<file path="config.mk">
export PLATFORM = ihp-sg13g2
export DESIGN_NAME = feistel_decrypt_core
export DESIGN_NICKNAME = d
export VERILOG_FILES = /design/src/rtl/feistel_decrypt_core.sv
export SDC_FILE = /design/constraint.sdc
export NUM_CORES = 1
export LEC_CHECK = 0
export ABC_AREA = 0
export BUFFER_PORTS_ARGS = -buffer_cell sg13g2_buf_2
export CORE_MARGIN = 24
export CORE_UTILIZATION = 50
export CTS_CLUSTER_DIAMETER = 150
export DETAILED_ROUTE_END_ITERATION = 16
export GPL_ROUTABILITY_DRIVEN = 0
export PLACE_DENSITY = 0.78
export SYNTH_ARGS = -nofsm -noshare
export SYNTH_HDL_FRONTEND = slang
export SYNTH_SLANG_ARGS = --single-unit
</file>
<file path="constraint.sdc">
create_clock -name clk -period 4 [get_ports clk]
set_input_delay 0.6 -clock clk [delete_from_list [all_inputs] [get_ports clk]]
set_output_delay 0.6 -clock clk [all_outputs]
set_load 0.02 [all_outputs]
</file>
<file path="src/rtl/feistel_decrypt_core.sv">
// Iterative Feistel cipher core, one round per clock, selectable encrypt/decrypt per block.
// Blocks enter and leave over valid/ready handshakes; results are held in DONE until taken.
`timescale 1ns/1ps
module feistel_decrypt_core #(
  parameter int DATA_W = 64,
  parameter int ROUNDS = 8
) (
  input  logic              clk,
  input  logic              reset,
  input  logic              in_valid,
  output logic              in_ready,
  input  logic [DATA_W-1:0] in_block,
  input  logic [DATA_W-1:0] in_key,
  input  logic              in_mode,
  output logic              out_valid,
  input  logic              out_ready,
  output logic [DATA_W-1:0] out_block,
  output logic              busy
);

  localparam int H  = DATA_W / 2;
  localparam int CW = $clog2(ROUNDS + 1);
  localparam logic [CW-1:0] LAST_CNT = CW'(ROUNDS - 1);

  typedef enum logic [1:0] {IDLE = 2'd0, RUN = 2'd1, DONE = 2'd2} state_t;

  state_t            r_state;
  logic [DATA_W-1:0] r_data;
  logic [DATA_W-1:0] r_key;
  logic              r_mode;
  logic [CW-1:0]     r_cnt;
  logic              r_in_ready;
  logic              r_out_valid;
  logic [DATA_W-1:0] r_out_block;
  logic              r_busy;

  logic [H-1:0]      w_key_sel;
  logic [H-1:0]      w_rk;
  logic [H-1:0]      w_f;
  logic [DATA_W-1:0] w_next;
  logic              w_last;

  function automatic logic [H-1:0] rotl(input logic [H-1:0] x, input int unsigned s);
    logic [2*H-1:0] w;
    w = {x, x} << (s % H);
    return w[2*H-1:H];
  endfunction

  function automatic logic [H-1:0] round_f(input logic [H-1:0] x, input logic [H-1:0] k);
    return rotl(x ^ k, 32'd3) + k;
  endfunction

  // Round key, round function and next half-block pair for the current counter value
  always_comb begin
    w_key_sel = '0;
    w_f       = '0;
    w_next    = r_data;
    if (r_cnt[0] == 1'b0) begin
      w_key_sel = r_key[DATA_W-1:H];
    end else begin
      w_key_sel = r_key[H-1:0];
    end
    w_rk = rotl(w_key_sel, 32'(r_cnt));
    if (r_mode) begin
      w_f    = round_f(r_data[H-1:0], w_rk);
      w_next = {r_data[H-1:0], r_data[DATA_W-1:H] ^ w_f};
    end else begin
      w_f    = round_f(r_data[DATA_W-1:H], w_rk);
      w_next = {r_data[H-1:0] ^ w_f, r_data[DATA_W-1:H]};
    end
    if (r_mode) begin
      w_last = (r_cnt == LAST_CNT);
    end else begin
      w_last = (r_cnt == '0);
    end
  end

  // Control FSM with all handshake outputs registered
  always_ff @(posedge clk or negedge reset) begin
    if (!reset) begin
      r_state     <= IDLE;
      r_data      <= '0;
      r_key       <= '0;
      r_mode      <= 1'b0;
      r_cnt       <= '0;
      r_in_ready  <= 1'b1;
      r_out_valid <= 1'b0;
      r_out_block <= '0;
      r_busy      <= 1'b0;
    end else begin
      case (r_state)
        IDLE: begin
          if (in_valid) begin
            r_data     <= in_block;
            r_key      <= in_key;
            r_mode     <= in_mode;
            r_cnt      <= in_mode ? '0 : LAST_CNT;
            r_in_ready <= 1'b0;
            r_busy     <= 1'b1;
            r_state    <= RUN;
          end
        end
        RUN: begin
          r_data <= w_next;
          if (w_last) begin
            r_out_block <= w_next;
            r_out_valid <= 1'b1;
            r_state     <= DONE;
          end else if (r_mode) begin
            r_cnt <= r_cnt + CW'(1);
          end else begin
            r_cnt <= r_cnt - CW'(1);
          end
        end
        DONE: begin
          if (out_ready) begin
            r_out_valid <= 1'b0;
            r_in_ready  <= 1'b1;
            r_busy      <= 1'b0;
            r_state     <= IDLE;
          end
        end
        default: begin
          r_state <= IDLE;
        end
      endcase
    end
  end

  assign in_ready  = r_in_ready;
  assign out_valid = r_out_valid;
  assign out_block = r_out_block;
  assign busy      = r_busy;

endmodule

</file>
Yosys cells after proc, flatten, opt, wreduce, memory -nomap -nowiden
Cells that the tools add are included.
{"block": "classes", "n_shift": 1, "bitwise": 4, "eq_ne": 7, "n_addsub": 4, "muxes": 22, "n_reduce_logical": 12}
{"cell": "$mux W64", "count": 2}
{"cell": "$pmux W64 S2", "count": 1}
{"cell": "$xor A32 B32 Y32", "count": 4}
{"cell": "$add A32 B32 Y32", "count": 2}
{"cell": "$shl A64 B4 Y64", "count": 1}
{"cell": "$mux W32", "count": 1}
{"cell": "$mux W4", "count": 3}
{"cell": "$reduce_and A3 Y1", "count": 4}
{"cell": "$ne A2 B2 Y1 const B", "count": 4}
{"cell": "$pmux W4 S2", "count": 1}
{"cell": "$mux W1", "count": 6}
{"cell": "$mux W2", "count": 3}
{"cell": "$pmux W1 S2", "count": 3}
{"cell": "$pmux W2 S3", "count": 1}
{"cell": "$reduce_and A2 Y1", "count": 3}
{"cell": "$reduce_bool A2 Y1", "count": 3}
{"cell": "$add A4 B1 Y4 const B", "count": 1}
{"cell": "$eq A4 B3 Y1 const B", "count": 1}
{"cell": "$logic_not A4 Y1", "count": 1}
{"cell": "$sub A4 B1 Y4 const B", "count": 1}
{"cell": "$mux W3", "count": 1}
{"cell": "$eq A2 B1 Y1 const B", "count": 1}
{"cell": "$eq A2 B2 Y1 const B", "count": 1}
{"cell": "$logic_not A2 Y1", "count": 1}
{"block": "totals", "inputBits": 133, "register_bits": 202}

Longest topological paths before layout
Gate-level depths: netlist (run 1).
{"block": "logic_depth", "ltp_word": 7, "mapped_depth": 26, "ltp_nobuf": 17}

Worst setup path after synthesis (run 1)
OpenSTA, ideal clock, no wires.
{"block": "synth_path", "path_type": "register to register", "from": "register r_cnt[0]", "to": "register r_out_block[31], in the netlist out_block[31]", "arrival_ps": 2973, "period_less_slack_ps": 3112, "n_path_buf": 6, "path_stages_with_launch": 24, "setup_slack_ps": 888, "path_cell_list": "dfrbpq_1 buf_16 buf_16 mux4_1 buf_8 mux4_1 buf_2 xnor2_1 xnor2_1 and4_1 nand4_1 a21o_1 buf_2 a221oi_1 nor4_1 nor4_2 nor3_2 a221oi_1 buf_8 nor3_1 nor4_2 nand2_1 a21o_1 a221oi_1"}
{"block": "synth_via", "elab_chain_cells": 6, "elab_cells_between_ends": 10, "cone_classes": "add/sub (1); eq/ne (1); shift (1); mux (3); bitwise (2); reduce/logical (2)"}
{"element": "start, declared", "line": "31", "rtl": "logic [CW-1:0] r_cnt;"}
{"element": "start signal, assigned", "line": "97", "rtl": "r_cnt <= in_mode ? '0 : LAST_CNT;"}
{"element": "start signal, assigned", "line": "110", "rtl": "r_cnt <= r_cnt + CW'(1);"}
{"element": "start signal, assigned", "line": "112", "rtl": "r_cnt <= r_cnt - CW'(1);"}
{"element": "$mux W32", "line": "58", "rtl": "if (r_cnt[0] == 1'b0) begin"}
{"element": "$shl A64 B4 Y64", "line": "45", "rtl": "w = {x, x} << (s % H);"}
{"element": "$xor A32 B32 Y32", "line": "50", "rtl": "return rotl(x ^ k, 32'd3) + k;"}
{"element": "$add A32 B32 Y32", "line": "50"}
{"element": "$xor A32 B32 Y32", "line": "66", "rtl": "w_next = {r_data[H-1:0], r_data[DATA_W-1:H] ^ w_f};"}
{"element": "$mux W64", "line": "64", "rtl": "if (r_mode) begin"}
{"element": "end signal, assigned", "line": "106", "rtl": "r_out_block <= w_next;"}
{"element": "end, declared", "line": "34", "rtl": "logic [DATA_W-1:0] r_out_block;"}
Several ways; a longest one is shown, not always the timed one.
A chain may end at the register's enable or synchronous reset.

Worst setup path after layout (run 1)
{"block": "layout_path", "from": "register r_cnt[0]", "to": "register r_data[62]"}
{"block": "layout_via", "elab_chain_cells": 7}
{"element": "$mux W32", "line": "58"}
{"element": "$shl A64 B4 Y64 (*)", "line": "45"}
{"element": "$xor A32 B32 Y32", "line": "50"}
{"element": "$add A32 B32 Y32 (*)", "line": "50"}
{"element": "$xor A32 B32 Y32 (*)", "line": "69", "rtl": "w_next = {r_data[H-1:0] ^ w_f, r_data[DATA_W-1:H]};"}
{"element": "$mux W64 (*)", "line": "64"}
{"element": "$pmux W64 S2 (*)", "line": "91", "rtl": "case (r_state)"}
{"element": "end signal, assigned", "line": "94", "rtl": "r_data <= in_block;"}
{"element": "end signal, assigned", "line": "104", "rtl": "r_data <= w_next;"}
{"element": "end, declared", "line": "28", "rtl": "logic [DATA_W-1:0] r_data;"}
Every way passes the cells marked *; elsewhere a longest branch is shown, timed or not.

==> results of run 1 <==
synthesized netlist by cell type (all sizes together):
library cell	n	area, sq um
a21oi	98	905
and3	5	63.5
nand2b	39	359
a21o	20	254
nand2	162	1180
mux4	54	2060
and2	24	218
nand4	9	98.0
nor2	118	867
nand3b	6	76.2
inv	65	356
nor4	18	261
or3	11	140
or4	7	102
xnor2	173	2510
mux2	146	2650
a221oi	27	392
xor2	54	784
or2	14	127
a22oi	57	618
nor2b	58	530
nor3	45	466
and4	6	87.1
o21ai	119	1080
dfrbpq	202	9900
nand3	45	408
buf	181	1780
placed cells by master (no fill, tap or decap), drive strengths merged:
cell type and n:
nand4 9, and3 5, xor2 54, a21o 20
nand3b 6, nor2b 58, inv 65, nor3 45
a21oi 98, nand2 162, a22oi 57, or3 11
nand2b 39, or4 7, xnor2 173, nand3 45
and4 6, buf 414, dfrbpq 202, mux2 146
nor2 118, a221oi 27, or2 14, mux4 54
and2 24, nor4 18, o21ai 119
area by class of cell:
cell class | count | area [sq um]
Fill cell | 3004 | 24600
Inverter | 65 | 356
Multi-Input combinational cell | 1315 | 16200
Clock buffer | 34 | 1430
Sequential cell | 202 | 9900
Timing Repair Buffer | 380 | 3190
stage by stage:
stage / instance area (sq um) / instances / worst slack (ns) / utilization, %
2_1_floorplan: 28300 / 1763 / 0.888 / -
3_3_place_gp: 29500 / 1948 / 0.235 / 53.1
3_5_place_dp: 29500 / 1948 / 0.186 / 53.1
4_1_cts: 31000 / 1982 / 0.108 / 55.6
5_1_grt: 31100 / 1996 / -0.0202 / 55.9
6_report: 31100 / 1996 / 0.195 / 55.9
per-layer routing:
layer   GRT usage [%]  up-vias  wire [um]
Metal2           24.8     6491      32400
Metal1              -     6760          -
Metal3           18.1      608      32400
Metal4          0.647        6       4060
Metal5              0        -         28
flip-flops by register name, indices dropped and copies added (netlist names):
name,count
out_block,64
r_data,64
r_key,64
r_cnt,4
r_state,2
busy,1
in_ready,1
out_valid,1
r_mode,1
worst min-delay path: cells and delay by family (launching register included):
kind               cells  cell delay (ns)
and+or+nand+nor        1             0.03
DFF                    1             0.17
AOI/OAI and AO/OA      1             0.04
logic make-up after synthesis:
logic type,Yosys count,synth area share (%)
simple gates,567,17.6
flops,202,35.0
compound gates,321,11.5
xor+xnor,227,11.7
mux,200,16.7
buf+inv,246,7.54
how the worst max path moves through the flow:
stage                    endpoint  slack, ns  depth (start not counted)
detailed placement     r_data[62]       0.19                         19
finish                 r_data[62]       0.19                         19
CTS                    r_data[62]       0.11                         19
floorplan           out_block[31]       0.89                         23
global placement       r_data[62]       0.23                         19
global route           r_data[62]      -0.02                         19
timing repair:
action	CTS	global route
setup buffers	0	14
resized for setup	0	8
hold buffers	0	0
setup endpoints to repair	0	20
==> results by stage, run 1 <==
Clock tree:
- TritonCTS built the clock tree.
- The clock transition time at the flip-flop clock pins of the worst setup and hold paths is roughly 0.030 ns.
- The count of clock tree sinks is 202.
- The insertion delay of the later-clocked pin in the worst-skew pair is between 0.3 and 0.4 ns.
- Clock tree synthesis selected as its root buffer the cell sg13g2_buf_8.
- The clock tree synthesis step divided the H-tree into 2 levels.
- The CTS buffer count is 31.
- The longest clock path from root to sink contains 3 buffers.

Finish:
- Relative to the synthesized area, the layout overhead comes to 10.1%.
- The number of nets in the layout is roughly 2.1k.
- 0 antenna diodes ended up in the layout.
- The share of cells above drive strength 1 is a little over an eighth.

Drt:
- The first routing iteration left between 1k and 1.5k violations.
- The total via count after detailed routing is 13.9k.
- The first-pass iteration count of the detailed router is 5.
- The total wirelength of the detailed-routed design is slightly below 70000 um.
- The detail route stage leaves a number of antenna-violating nets equal to 0.
- The detailed-route DRC error count is 0.
- The via count normalized by instance count is roughly 7.
- The routed length per instance is 34.5 um.

Floorplanning:
- The number of well taps is 0.
- The die is approximately 290 um wide.
- From bottom edge to top edge, the die measures about 290 um.
- The die covers about 80000 sq um.
- The core footprint is 55700 sq um.
- Pin placement for this block handled 200 I/O pins.
- The number of placement rows is between 60 and 70.
- Once the floorplan was initialized, standard cells occupied between 50% and 60% of the core.

GRT:
- Entering global routing, the biggest net connects 9 pins.
- The aggregate global-route resource usage is between 10% and 20%.
- For this run the aggregate overflow at the end of global routing stands at 0.
- The global-route wire length before repair is between 100000 and 150000 um.
- The number of global-route vias before repair came to roughly 14k.
- The number of antenna violations at the first check in global routing is 0.

Timing:
- Hold timing on the final database bottoms out at a slack of ~0.28 ns.
- The total negative setup slack is 0 ns.
- The clock arrives with roughly 0.012 ns of skew.
- The number of hold-slack violations in the final timing report is 0.
- The max-slew violation count was 0.
- The fraction of the cycle the final worst path needs is 95.1%.
- The final setup violation count is 0.
- The number of max-fanout violations in the final report is 0.
- Static timing analysis puts the maximum clock frequency at between 0.2 and 0.3 GHz.
- Subtracting the final worst setup slack from the clock period gives 3.81 ns.
- The slew at the pin closest to its max-slew limit is 0.996 ns.
- The worst max-slew margin expressed relative to the limit is roughly three fifths.

Critical path:
- Walking the worst path, the cells encountered are buf_4 > mux4_1 > mux4_1 > buf_1 > xnor2_1 > nor2b_1 > nor4_2 > nand3_1 > or4_1 > nor3_2 > nor4_2 > nor4_1 > o21ai_1 > nor3_2 > a221oi_1 > nor3_2 > xor2_1 > mux2_1 > a221oi_1.
- The cell class contributing the biggest share of worst-path delay is simple AND/OR/NAND/NOR gates.
- STA classifies the critical path startpoint as a register.
- Across all register-to-register paths, the minimum setup slack is 0.19 ns.
- The data required time at the worst endpoint is between 4 and 5 ns.
- The type of the worst setup path is register to register.
- The number of buffers and inverters on the critical path is 2.
- The maximum fanout along the worst path is 7.
- The beginning of the critical path is r_cnt[0].
- The endpoint identified for the worst register-to-register timing path is r_data[62].
- The startpoint identified for the worst register-to-register timing path is r_cnt[0].
- The delay of the slowest critical-path stage is 0.29 ns.
- The kind of end point of the critical path is a register.
- The endpoint arrival time on the critical path is slightly below 4 ns.
- The worst register-to-register path has a depth of 19.
- The cell with the biggest individual delay on the critical path is sg13g2_mux4_1.
- The most frequent cell on the critical path is sg13g2_nor3_2.

Synth:
- In the synthesized netlist, the number of instances is about 1.8k.
- The mapped netlist covers between 20000 and 30000 sq um.
- The post-synthesis cell type count is 39.
- The sequential area share after synthesis is around a third.
- The number of nets in the synthesized netlist is around 1.9k.
- Dividing the synthesized area by the synthesized cell count gives ~16 sq um.
- Synthesis inferred 202 register bits.
- The number of warning messages in the yosys log is 1.

Place:
- Once detailed placement completed, the half-perimeter wirelength came to around 57000 um.
- Port buffering added 199 buffers.

Job:
- The number of max-cap violations is 0.

Min path:
- The end of the worst hold path is out_block[33].
- The startpoint identified for the worst hold timing path is out_block[33].
- In this run the worst hold path is classified as register to register.
- Counting instances, the worst hold path has a depth of 2.

Run status:
- The run finished with clean final reports.
Power of run 1 is not shown: default switching activity piles up to over one toggle a cycle in this logic, so the estimate is an artifact.
==> inputs of run 2 (changes only) <==
--- a/config.mk
+++ b/config.mk
@@ -5,14 +5,14 @@
 export SDC_FILE = /design/constraint.sdc
 export NUM_CORES = 1
 export LEC_CHECK = 0
-export ABC_AREA = 0
+export ABC_AREA = 1
 export BUFFER_PORTS_ARGS = -buffer_cell sg13g2_buf_2
 export CORE_MARGIN = 24
 export CORE_UTILIZATION = 50
 export CTS_CLUSTER_DIAMETER = 150
 export DETAILED_ROUTE_END_ITERATION = 16
 export GPL_ROUTABILITY_DRIVEN = 0
-export PLACE_DENSITY = 0.78
+export PLACE_DENSITY = 0.79
 export SYNTH_ARGS = -nofsm -noshare
 export SYNTH_HDL_FRONTEND = slang
 export SYNTH_SLANG_ARGS = --single-unit
==> run 2 against run 1 <==
Against the previous run:
- the flow now finishes with violations (setup timing)
- wire length shrank 15%
- synthesized cell count shrank 1.8%
- clock skew shrank 0.0021 ns
- via count shrank 4.6%
- utilization grew 4.0 points
- clock-buffer cell count is the same
- flip-flop and latch count is the same
- cell area shrank 3.2%
- maximum frequency shrank 7.8%
- sequential share of layout area grew 1.1 points
- final cell count grew 9.1%
- area after synthesis shrank 9.6%
==> results by stage, run 2 <==
Floorplanning:
- The number of well taps is 0 (unchanged).
- The core footprint came to 50300 sq um (was 55700 sq um).
- The vertical extent of the die came to 274 um (was 286 um).
- The number of I/O pins is 200 (unchanged).
- The area of the die is 75100 sq um (was 81700 sq um).
- The horizontal die dimension is 274 um (was 286 um).
- The number of placement rows is 59 (was 62).
- The starting utilization of the core area is 50.8% (about the same).

Min path:
- The count of cells along the worst hold path is 2 (unchanged).
- The start point of the worst min-delay path is r_key[32] (was out_block[33]).
- The type of the worst min-delay path is register to register (unchanged).
- The end of the worst hold path is r_key[32] (was out_block[33]).

Clock tree:
- The quantity of hold-fixing buffers added after cts is 0 (unchanged).
- The maximum buffer depth of the clock tree is 3 (unchanged).
- The clock tree from TritonCTS is built (unchanged).
- The number of levels in the clock H-tree is 2 (unchanged).
- The CTS buffer count is 31 (unchanged).
- The clock transition time at the flip-flop clock pins of the worst setup and hold paths is 0.03 ns (about the same).
- The count of clock tree sinks is 202 (unchanged).
- The root buffer selected by CTS is sg13g2_buf_8 (unchanged).
- The insertion delay of the later-clocked pin in the worst-skew pair is 0.30 ns (was 0.31 ns).

Critical path:
- The reg-to-reg startpoint is r_cnt[0] (unchanged).
- The kind of end point of the critical path is a register (unchanged).
- The data required time at the worst endpoint is 4.19 ns (was 4.15 ns).
- The reg-to-reg endpoint is r_data[62] (unchanged).
- The most frequent cell on the critical path is sg13g2_nand2_2 (was sg13g2_nor3_2).
- The maximum fanout along the worst path came to 8 (was 7).
- The reg2reg setup slack is -0.13 ns (was 0.19 ns).
- The cell with the biggest individual delay on the critical path is sg13g2_o21ai_1 (was sg13g2_mux4_1).
- The number of cells traversed by the worst register-to-register path was 49 (was 19).
- The endpoint arrival time on the critical path was 4.32 ns (was 3.96 ns).
- The nature of the critical path startpoint is a register (unchanged).
- The delay of the slowest critical-path stage is 0.19 ns (was 0.29 ns).
- The type of the worst setup path was register to register (unchanged).

Finish:
- The count of antenna diodes in the layout was 0 (unchanged).
- The non-filler instance count after layout came to 2178 (was 1996).
- The area overhead of the layout relative to synthesis was 17.9% (was 10.1%).
- Commonest non-fill, non-tap cells in the layout: sg13g2_buf_1 (286), sg13g2_buf_2 (215), sg13g2_dfrbpq_1 (201), sg13g2_o21ai_1 (175), sg13g2_nand3_1 (164) (was sg13g2_buf_2 (208), sg13g2_dfrbpq_1 (201), sg13g2_xnor2_1 (173), sg13g2_buf_1 (167), sg13g2_nand2_1 (161)).
- The final instance area is 30100 sq um (was 31100 sq um).
- The share of cells above drive strength 1 came to 19.1% (was 13.6%).
- The number of nets in the layout is 2310 (was 2128).
- The count of filler cells inserted in the layout is 2665 (was 3004).
- The multi-input logic area came to 13600 sq um (was 16200 sq um).
- The sequential cell area in the final layout is 9900 sq um (unchanged).
- The leading cell type in the layout, fill and taps excluded is sg13g2_buf_1 (was sg13g2_buf_2).

Drt:
- The total via count after detailed routing is 13.2k (was 13.9k).
- The violation count after the first detailed-route iteration came to 927 (was 1129).
- The routed length per instance is 27.0 um (was 34.5 um).
- The first-pass iteration count of the detailed router was 5 (unchanged).
- The via count normalized by instance count is 6.08 (was 6.95).
- The detailed-route DRC error count is 0 (unchanged).
- The number of antenna-violating nets in the routed design is 0 (unchanged).
- The total wirelength of the detailed-routed design came to 58700 um (was 68900 um).

GRT:
- The layer with the highest usage is Metal2 (unchanged).
- The maximum number of pins on one net before global-route repair was 9 (unchanged).
- The Metal4 track utilization from global routing is 0.333% (was 0.647%).
- The number of global-route vias before repair is 13.0k (was 13.8k).
- The overall overflow remaining after global route is 0 (unchanged).
- The Metal3 track utilization from global routing is 16.4% (was 18.1%).
- The global-route wire length before repair is 87800 um (was 102000 um).
- The Metal2 track utilization from global routing is 22.9% (was 24.8%).
- The number of antenna violations at the first check in global routing is 0 (unchanged).
- The aggregate global-route resource usage is 9.75% (was 10.7%).

Timing:
- The number of max-fanout violations in the final report was 0 (unchanged).
- The worst max-slew margin expressed relative to the limit was 75.8% (was 60.3%).
- The fraction of the cycle the final worst path needs came to 103% (was 95.1%).
- The number of hold-slack violations in the final timing report is 0 (unchanged).
- Setup repair after global routing could not meet its margin everywhere.
- The max-slew violation count was 0 (unchanged).
- The maximum clock rate is 0.242 GHz (was 0.263 GHz).
- The minimum hold slack is 0.300 ns (was 0.279 ns).
- The clock tree skew after final layout came to 0.00957 ns (was 0.0117 ns).
- The slew at the pin closest to its max-slew limit came to 0.606 ns (was 0.996 ns).
- The final critical path time including I/O delays and setup was 4.13 ns (was 3.81 ns).
- The final worst setup slack came to -0.125 ns (was 0.195 ns).
- The final setup violation count is 21 (was 0).

Synth:
- Most common library cells after synthesis: sg13g2_dfrbpq_1 (202), sg13g2_o21ai_1 (175), sg13g2_a21oi_1 (167) (was sg13g2_dfrbpq_1 (202), sg13g2_xnor2_1 (173), sg13g2_nand2_1 (161)).
- The fraction of synthesized cell area taken by the top area cell type is 38.7% (was 35.0%).
- Cell types occupying the most area after synthesis: sg13g2_dfrbpq_1 (39%), sg13g2_mux2_1 (8.8%), sg13g2_xnor2_1 (7.0%) (was sg13g2_dfrbpq_1 (35%), sg13g2_mux2_1 (9.4%), sg13g2_xnor2_1 (8.9%)).
- The mean post-synth cell area is 14.7 sq um (was 16.0 sq um).
- The post-synthesis cell type count came to 30 (was 39).
- The synthesized area was 25500 sq um (was 28300 sq um).
- The primary flip-flop cell chosen by synthesis mapping is sg13g2_dfrbpq_1 (unchanged).
- The sequential area share after synthesis is 38.7% (was 35.0%).
- The net count of the mapped netlist is 1865 (was 1896).
- The post-synthesis cell count is 1732 (was 1763).
- The post-synthesis cell type with the largest combined area is sg13g2_dfrbpq_1 (unchanged).
- The leading cell type by number of instances after synthesis is sg13g2_dfrbpq_1 (unchanged).
- The number of warning messages in the yosys log is 1 (unchanged).
- The register bit total from synthesis is 202 (unchanged).

Run status:
- The final reports fail on setup timing.
- Status: complete, but fails checks (was finished, final reports clean).

Place:
- The final HPWL from detailed placement came to 47800 um (was 57000 um).
- The instance area at placement is 27900 sq um (was 29500 sq um).
- The count of input and output buffers came to 199 (unchanged).
- The cell count after placement is 2071 (was 1948).

Job:
- The number of max-cap violations is 0 (unchanged).
==> run 2: cell type report <==
cell class	instances	area share, %
Multi-Input combinational cell	1283	45.1
Sequential cell	202	32.9
Timing Repair Buffer	512	14.4
Clock buffer	34	4.76
Inverter	147	2.92
==> run 2: worst max-delay path, delay by kind of cell (launching register included) <==
| family | cells | cell delay (ns) |
|---|---|---|
| AND/OR/NAND/NOR | 39 | 2.89 |
| buffers and inverters | 6 | 0.45 |
| AO/OA/AOI/OAI | 3 | 0.37 |
| flip-flops | 1 | 0.18 |
| XOR/XNOR | 1 | 0.13 |
==> run 2: timing repair <==
action | CTS | global route
gates resized for setup | 3 | 29
setup buffers | 4 | 77
endpoints found under the setup margin | 12 | 31
gates cloned | 0 | 0
pin swaps | 9 | 44
==> run 2: worst max-delay path by stage <==
stage	startpoint	to	slack, ns
finish	r_cnt[0]	r_data[62]	-0.13
CTS	r_cnt[1]	out_block[31]	0.002
detailed placement	r_cnt[1]	out_block[31]	-0.09
global route	r_cnt[0]	r_data[31]	-0.47
global placement	r_cnt[1]	r_data[28]	0.08
floorplan	r_cnt[0]	out_block[61]	0.46
==> run 2: logic make-up after synthesis <==
family | count (synthesis) | share of synthesized area (%)
compound gates | 349 | 12.5
xor+xnor | 128 | 7.27
buf+inv | 247 | 8.37
flops | 202 | 38.7
mux | 124 | 8.81
simple gates | 682 | 24.3
==> run 2: per-layer routing <==
layer   up-vias  wire [um]
Metal1     6798          -
Metal2     5973      28800
Metal3      455      27000
Metal4        6       2930
Metal5        -         38
==> run 2: stage by stage <==
| stage | setup TNS, ns | util, % | setup slack [ns] |
|---|---|---|---|
| after floorplan | 0 | - | 0.459 |
| after global placement | 0 | 55.5 | 0.0768 |
| after detailed placement | -0.406 | 55.5 | -0.0850 |
| after CTS | 0 | 58.5 | 0.00217 |
| after global routing | -10.96 | 59.8 | -0.469 |
| final | -1.74 | 59.8 | -0.125 |
Power of run 2 is left out for the same reason.
==> inputs of run 3 (changes only) <==
--- a/config.mk
+++ b/config.mk
@@ -5,14 +5,14 @@
 export SDC_FILE = /design/constraint.sdc
 export NUM_CORES = 1
 export LEC_CHECK = 0
-export ABC_AREA = 1
 export BUFFER_PORTS_ARGS = -buffer_cell sg13g2_buf_2
 export CORE_MARGIN = 24
 export CORE_UTILIZATION = 50
 export CTS_CLUSTER_DIAMETER = 150
 export DETAILED_ROUTE_END_ITERATION = 16
 export GPL_ROUTABILITY_DRIVEN = 0
-export PLACE_DENSITY = 0.79
+export PLACE_DENSITY = 0.78
+export REMOVE_ABC_BUFFERS = 1
 export SYNTH_ARGS = -nofsm -noshare
 export SYNTH_HDL_FRONTEND = slang
 export SYNTH_SLANG_ARGS = --single-unit
==> run 3 against run 2 <==
Against the previous run:
- the run now ends clean
- setup slack improved by 0.38 ns
- global-route usage up 0.67 points
- die area up 8.8%
- cell area rose by 2.9%
- largest cell class unchanged
- critical endpoint unchanged
- hold slack worse by 0.021 ns
- sequential share of layout area shrank 0.92 points
- register-to-register slack gained 0.38 ns
==> results by stage, run 3 (synthesized netlist as in run 1, its figures left out) <==
Floorplanning:
- The vertical extent of the die is 286 um (was 274 um).
- The starting utilization of the core area is 50.8% (about the same).
- The horizontal die dimension is 286 um (was 274 um).
- The number of well taps is 0 (unchanged).
- The core footprint is 55700 sq um (was 50300 sq um).
- The number of placement rows came to 62 (was 59).
- The number of I/O pins is 200 (unchanged).
- The area of the die was 81700 sq um (was 75100 sq um).

Place:
- The final HPWL from detailed placement is 54900 um (was 47800 um).
- The worst slack at placement is 0.173 ns (was -0.0850 ns).
- The count of input and output buffers came to 199 (unchanged).

Clock tree:
- The clock tree from TritonCTS is built (unchanged).
- The insertion delay of the later-clocked pin in the worst-skew pair is 0.32 ns (was 0.30 ns).
- The clock transition time at the flip-flop clock pins of the worst setup and hold paths is 0.03 ns (about the same).
- The count of clock tree sinks is 202 (unchanged).
- The number of levels in the clock H-tree is 2 (unchanged).
- The root buffer selected by CTS is sg13g2_buf_8 (unchanged).
- The quantity of hold-fixing buffers added after cts came to 0 (unchanged).
- The CTS buffer count is 31 (unchanged).
- The maximum buffer depth of the clock tree is 3 (unchanged).

Finish:
- The area overhead of the layout relative to synthesis is 9.55% (was 17.9%).
- Commonest non-fill, non-tap cells in the layout: sg13g2_buf_2 (212), sg13g2_dfrbpq_1 (201), sg13g2_xnor2_1 (173), sg13g2_nand2_1 (161), sg13g2_buf_1 (152) (was sg13g2_buf_1 (286), sg13g2_buf_2 (215), sg13g2_dfrbpq_1 (201), sg13g2_o21ai_1 (175), sg13g2_nand3_1 (164)).
- The share of cells above drive strength 1 is 13.7% (was 19.1%).
- The count of antenna diodes in the layout was 0 (unchanged).
- The leading cell type in the layout, fill and taps excluded is sg13g2_buf_2 (was sg13g2_buf_1).
- The number of nets in the layout is 2113 (was 2310).
- The count of filler cells inserted in the layout is 3035 (was 2665).

Critical path:
- The type of the worst setup path is register to register (unchanged).
- The kind of end point of the critical path is a register (unchanged).
- The cell with the biggest individual delay on the critical path is sg13g2_mux4_1 (was sg13g2_o21ai_1).
- The endpoint arrival time on the critical path is 3.91 ns (was 4.32 ns).
- The maximum fanout along the worst path is 8 (unchanged).
- The buffers plus inverters on the worst setup path came to 3 (was 6).
- The data required time at the worst endpoint is 4.16 ns (was 4.19 ns).
- The beginning of the critical path is r_cnt[0] (unchanged).
- The cell class contributing the biggest share of worst-path delay is simple AND/OR/NAND/NOR gates (unchanged).
- The signal on the critical path passes through buf_2 > buf_4 > mux4_1 > mux4_1 > buf_1 > xor2_1 > nand3_1 > a221oi_1 > or2_1 > or2_1 > a21oi_1 > or2_1 > nor4_1 > o21ai_1 > nor3_2 > a221oi_1 > nor3_2 > xor2_1 > mux2_1 > a221oi_1.
- The reg-to-reg startpoint is r_cnt[0] (unchanged).
- The delay of the slowest critical-path stage is 0.30 ns (was 0.19 ns).
- The nature of the critical path startpoint was a register (unchanged).

GRT:
- The global-route wire length before repair came to 99100 um (was 87800 um).
- The number of antenna violations at the first check in global routing is 0 (unchanged).
- The number of global-route vias before repair came to 13.7k (was 13.0k).
- The aggregate global-route resource usage was 10.4% (was 9.75%).
- The overall overflow remaining after global route is 0 (unchanged).
- The maximum number of pins on one net before global-route repair is 9 (unchanged).

Min path:
- The type of the worst min-delay path is register to register (unchanged).
- The start point of the worst min-delay path is out_block[46] (was r_key[32]).

Drt:
- The total via count after detailed routing is 13.6k (was 13.2k).
- The length of routed Metal4 wiring is 3680 um (was 2930 um).
- The total wirelength of the detailed-routed design came to 66500 um (was 58700 um).
- The via count normalized by instance count came to 6.85 (was 6.08).
- The top layer reached by signal wires is Metal5 (unchanged).
- The Metal3 wirelength from detailed routing came to 31200 um (was 27000 um).
- The total routed wire length on the Metal2 layer came to 31600 um (was 28800 um).
- The first-pass iteration count of the detailed router is 5 (unchanged).
- The violation count after the first detailed-route iteration was 836 (was 927).
- The number of antenna-violating nets in the routed design came to 0 (unchanged).
- The routed length per instance is 33.5 um (was 27.0 um).
- The detailed-route DRC error count was 0 (unchanged).

Timing:
- The slew at the pin closest to its max-slew limit is 0.908 ns (was 0.606 ns).
- The final critical path time including I/O delays and setup is 3.75 ns (was 4.13 ns).
- The final setup violation count was 0 (was 21).
- The max-slew violation count is 0 (unchanged).
- The worst max-slew margin expressed relative to the limit is 63.8% (was 75.8%).
- RSZ-0062 raised after global routing: no (was yes).
- The fraction of the cycle the final worst path needs was 93.7% (was 103%).
- The number of max-fanout violations in the final report is 0 (unchanged).
- The number of hold-slack violations in the final timing report was 0 (unchanged).
- The clock tree skew after final layout is 0.0168 ns (was 0.00957 ns).
- The final worst setup slack is 0.253 ns (was -0.125 ns).
- The total negative setup slack is 0 ns (was -1.74 ns).
- The maximum clock rate is 0.267 GHz (was 0.242 GHz).

Job:
- The number of max-cap violations is 0 (unchanged).

Run status:
- Status: finished, final reports clean (was complete, but fails checks).
[run 3: worst paths after layout]
| check | end | slack, ns | cells past startpoint |
|---|---|---|---|
| worst max-delay path | r_data[62] | 0.25 | 20 |
| worst min-delay path | out_block[46] | 0.28 | 2 |
| worst min register to register | out_block[46] | 0.28 | 2 |
| max in group asynchronous | out_block[26] | 2.29 | 5 |
| worst max register to register | r_data[62] | 0.25 | 20 |
| min in group asynchronous | r_key[21] | 0.56 | 1 |
[run 3: routing by layer]
metal,track usage [%],vias up
Metal4,0.579,8
Metal1,-,6734
Metal5,0,-
Metal2,24.4,6325
Metal3,17.4,505
[run 3: final cells by class]
| type | count | area [sq um] | share of cell area [%] |
|---|---|---|---|
| clock buffer | 34 | 1430 | 4.63 |
| sequential | 202 | 9900 | 32.0 |
| inverter | 65 | 356 | 1.15 |
| multi-input combinational | 1315 | 16200 | 52.4 |
| timing repair buffer | 365 | 3040 | 9.82 |
[run 3: timing repair]
item	in CTS	in global routing
setup endpoints to repair	0	27
setup buffers	0	5
resized for setup	0	2
[run 3: metrics by stage]
step | hold slack [ns] | cell area [sq um] | std cells | utilization [%]
final | 0.280 | 31000 | 1981 | 55.6
after detailed placement | 0.277 | 29500 | 1942 | 53.0
after floorplan | 0.268 | 26500 | 1582 | -
after global placement | 0.272 | 29500 | 1942 | 53.0
after CTS | 0.285 | 30900 | 1976 | 55.5
after global routing | 0.293 | 31000 | 1981 | 55.6
[run 3: worst min-delay path, stage by stage, from the launching register on]
cell and delay (ns):
sg13g2_dfrbpq_1 0.17, sg13g2_nand2_1 0.04, sg13g2_o21ai_1 0.04
Power of run 3 is left out for the same reason.
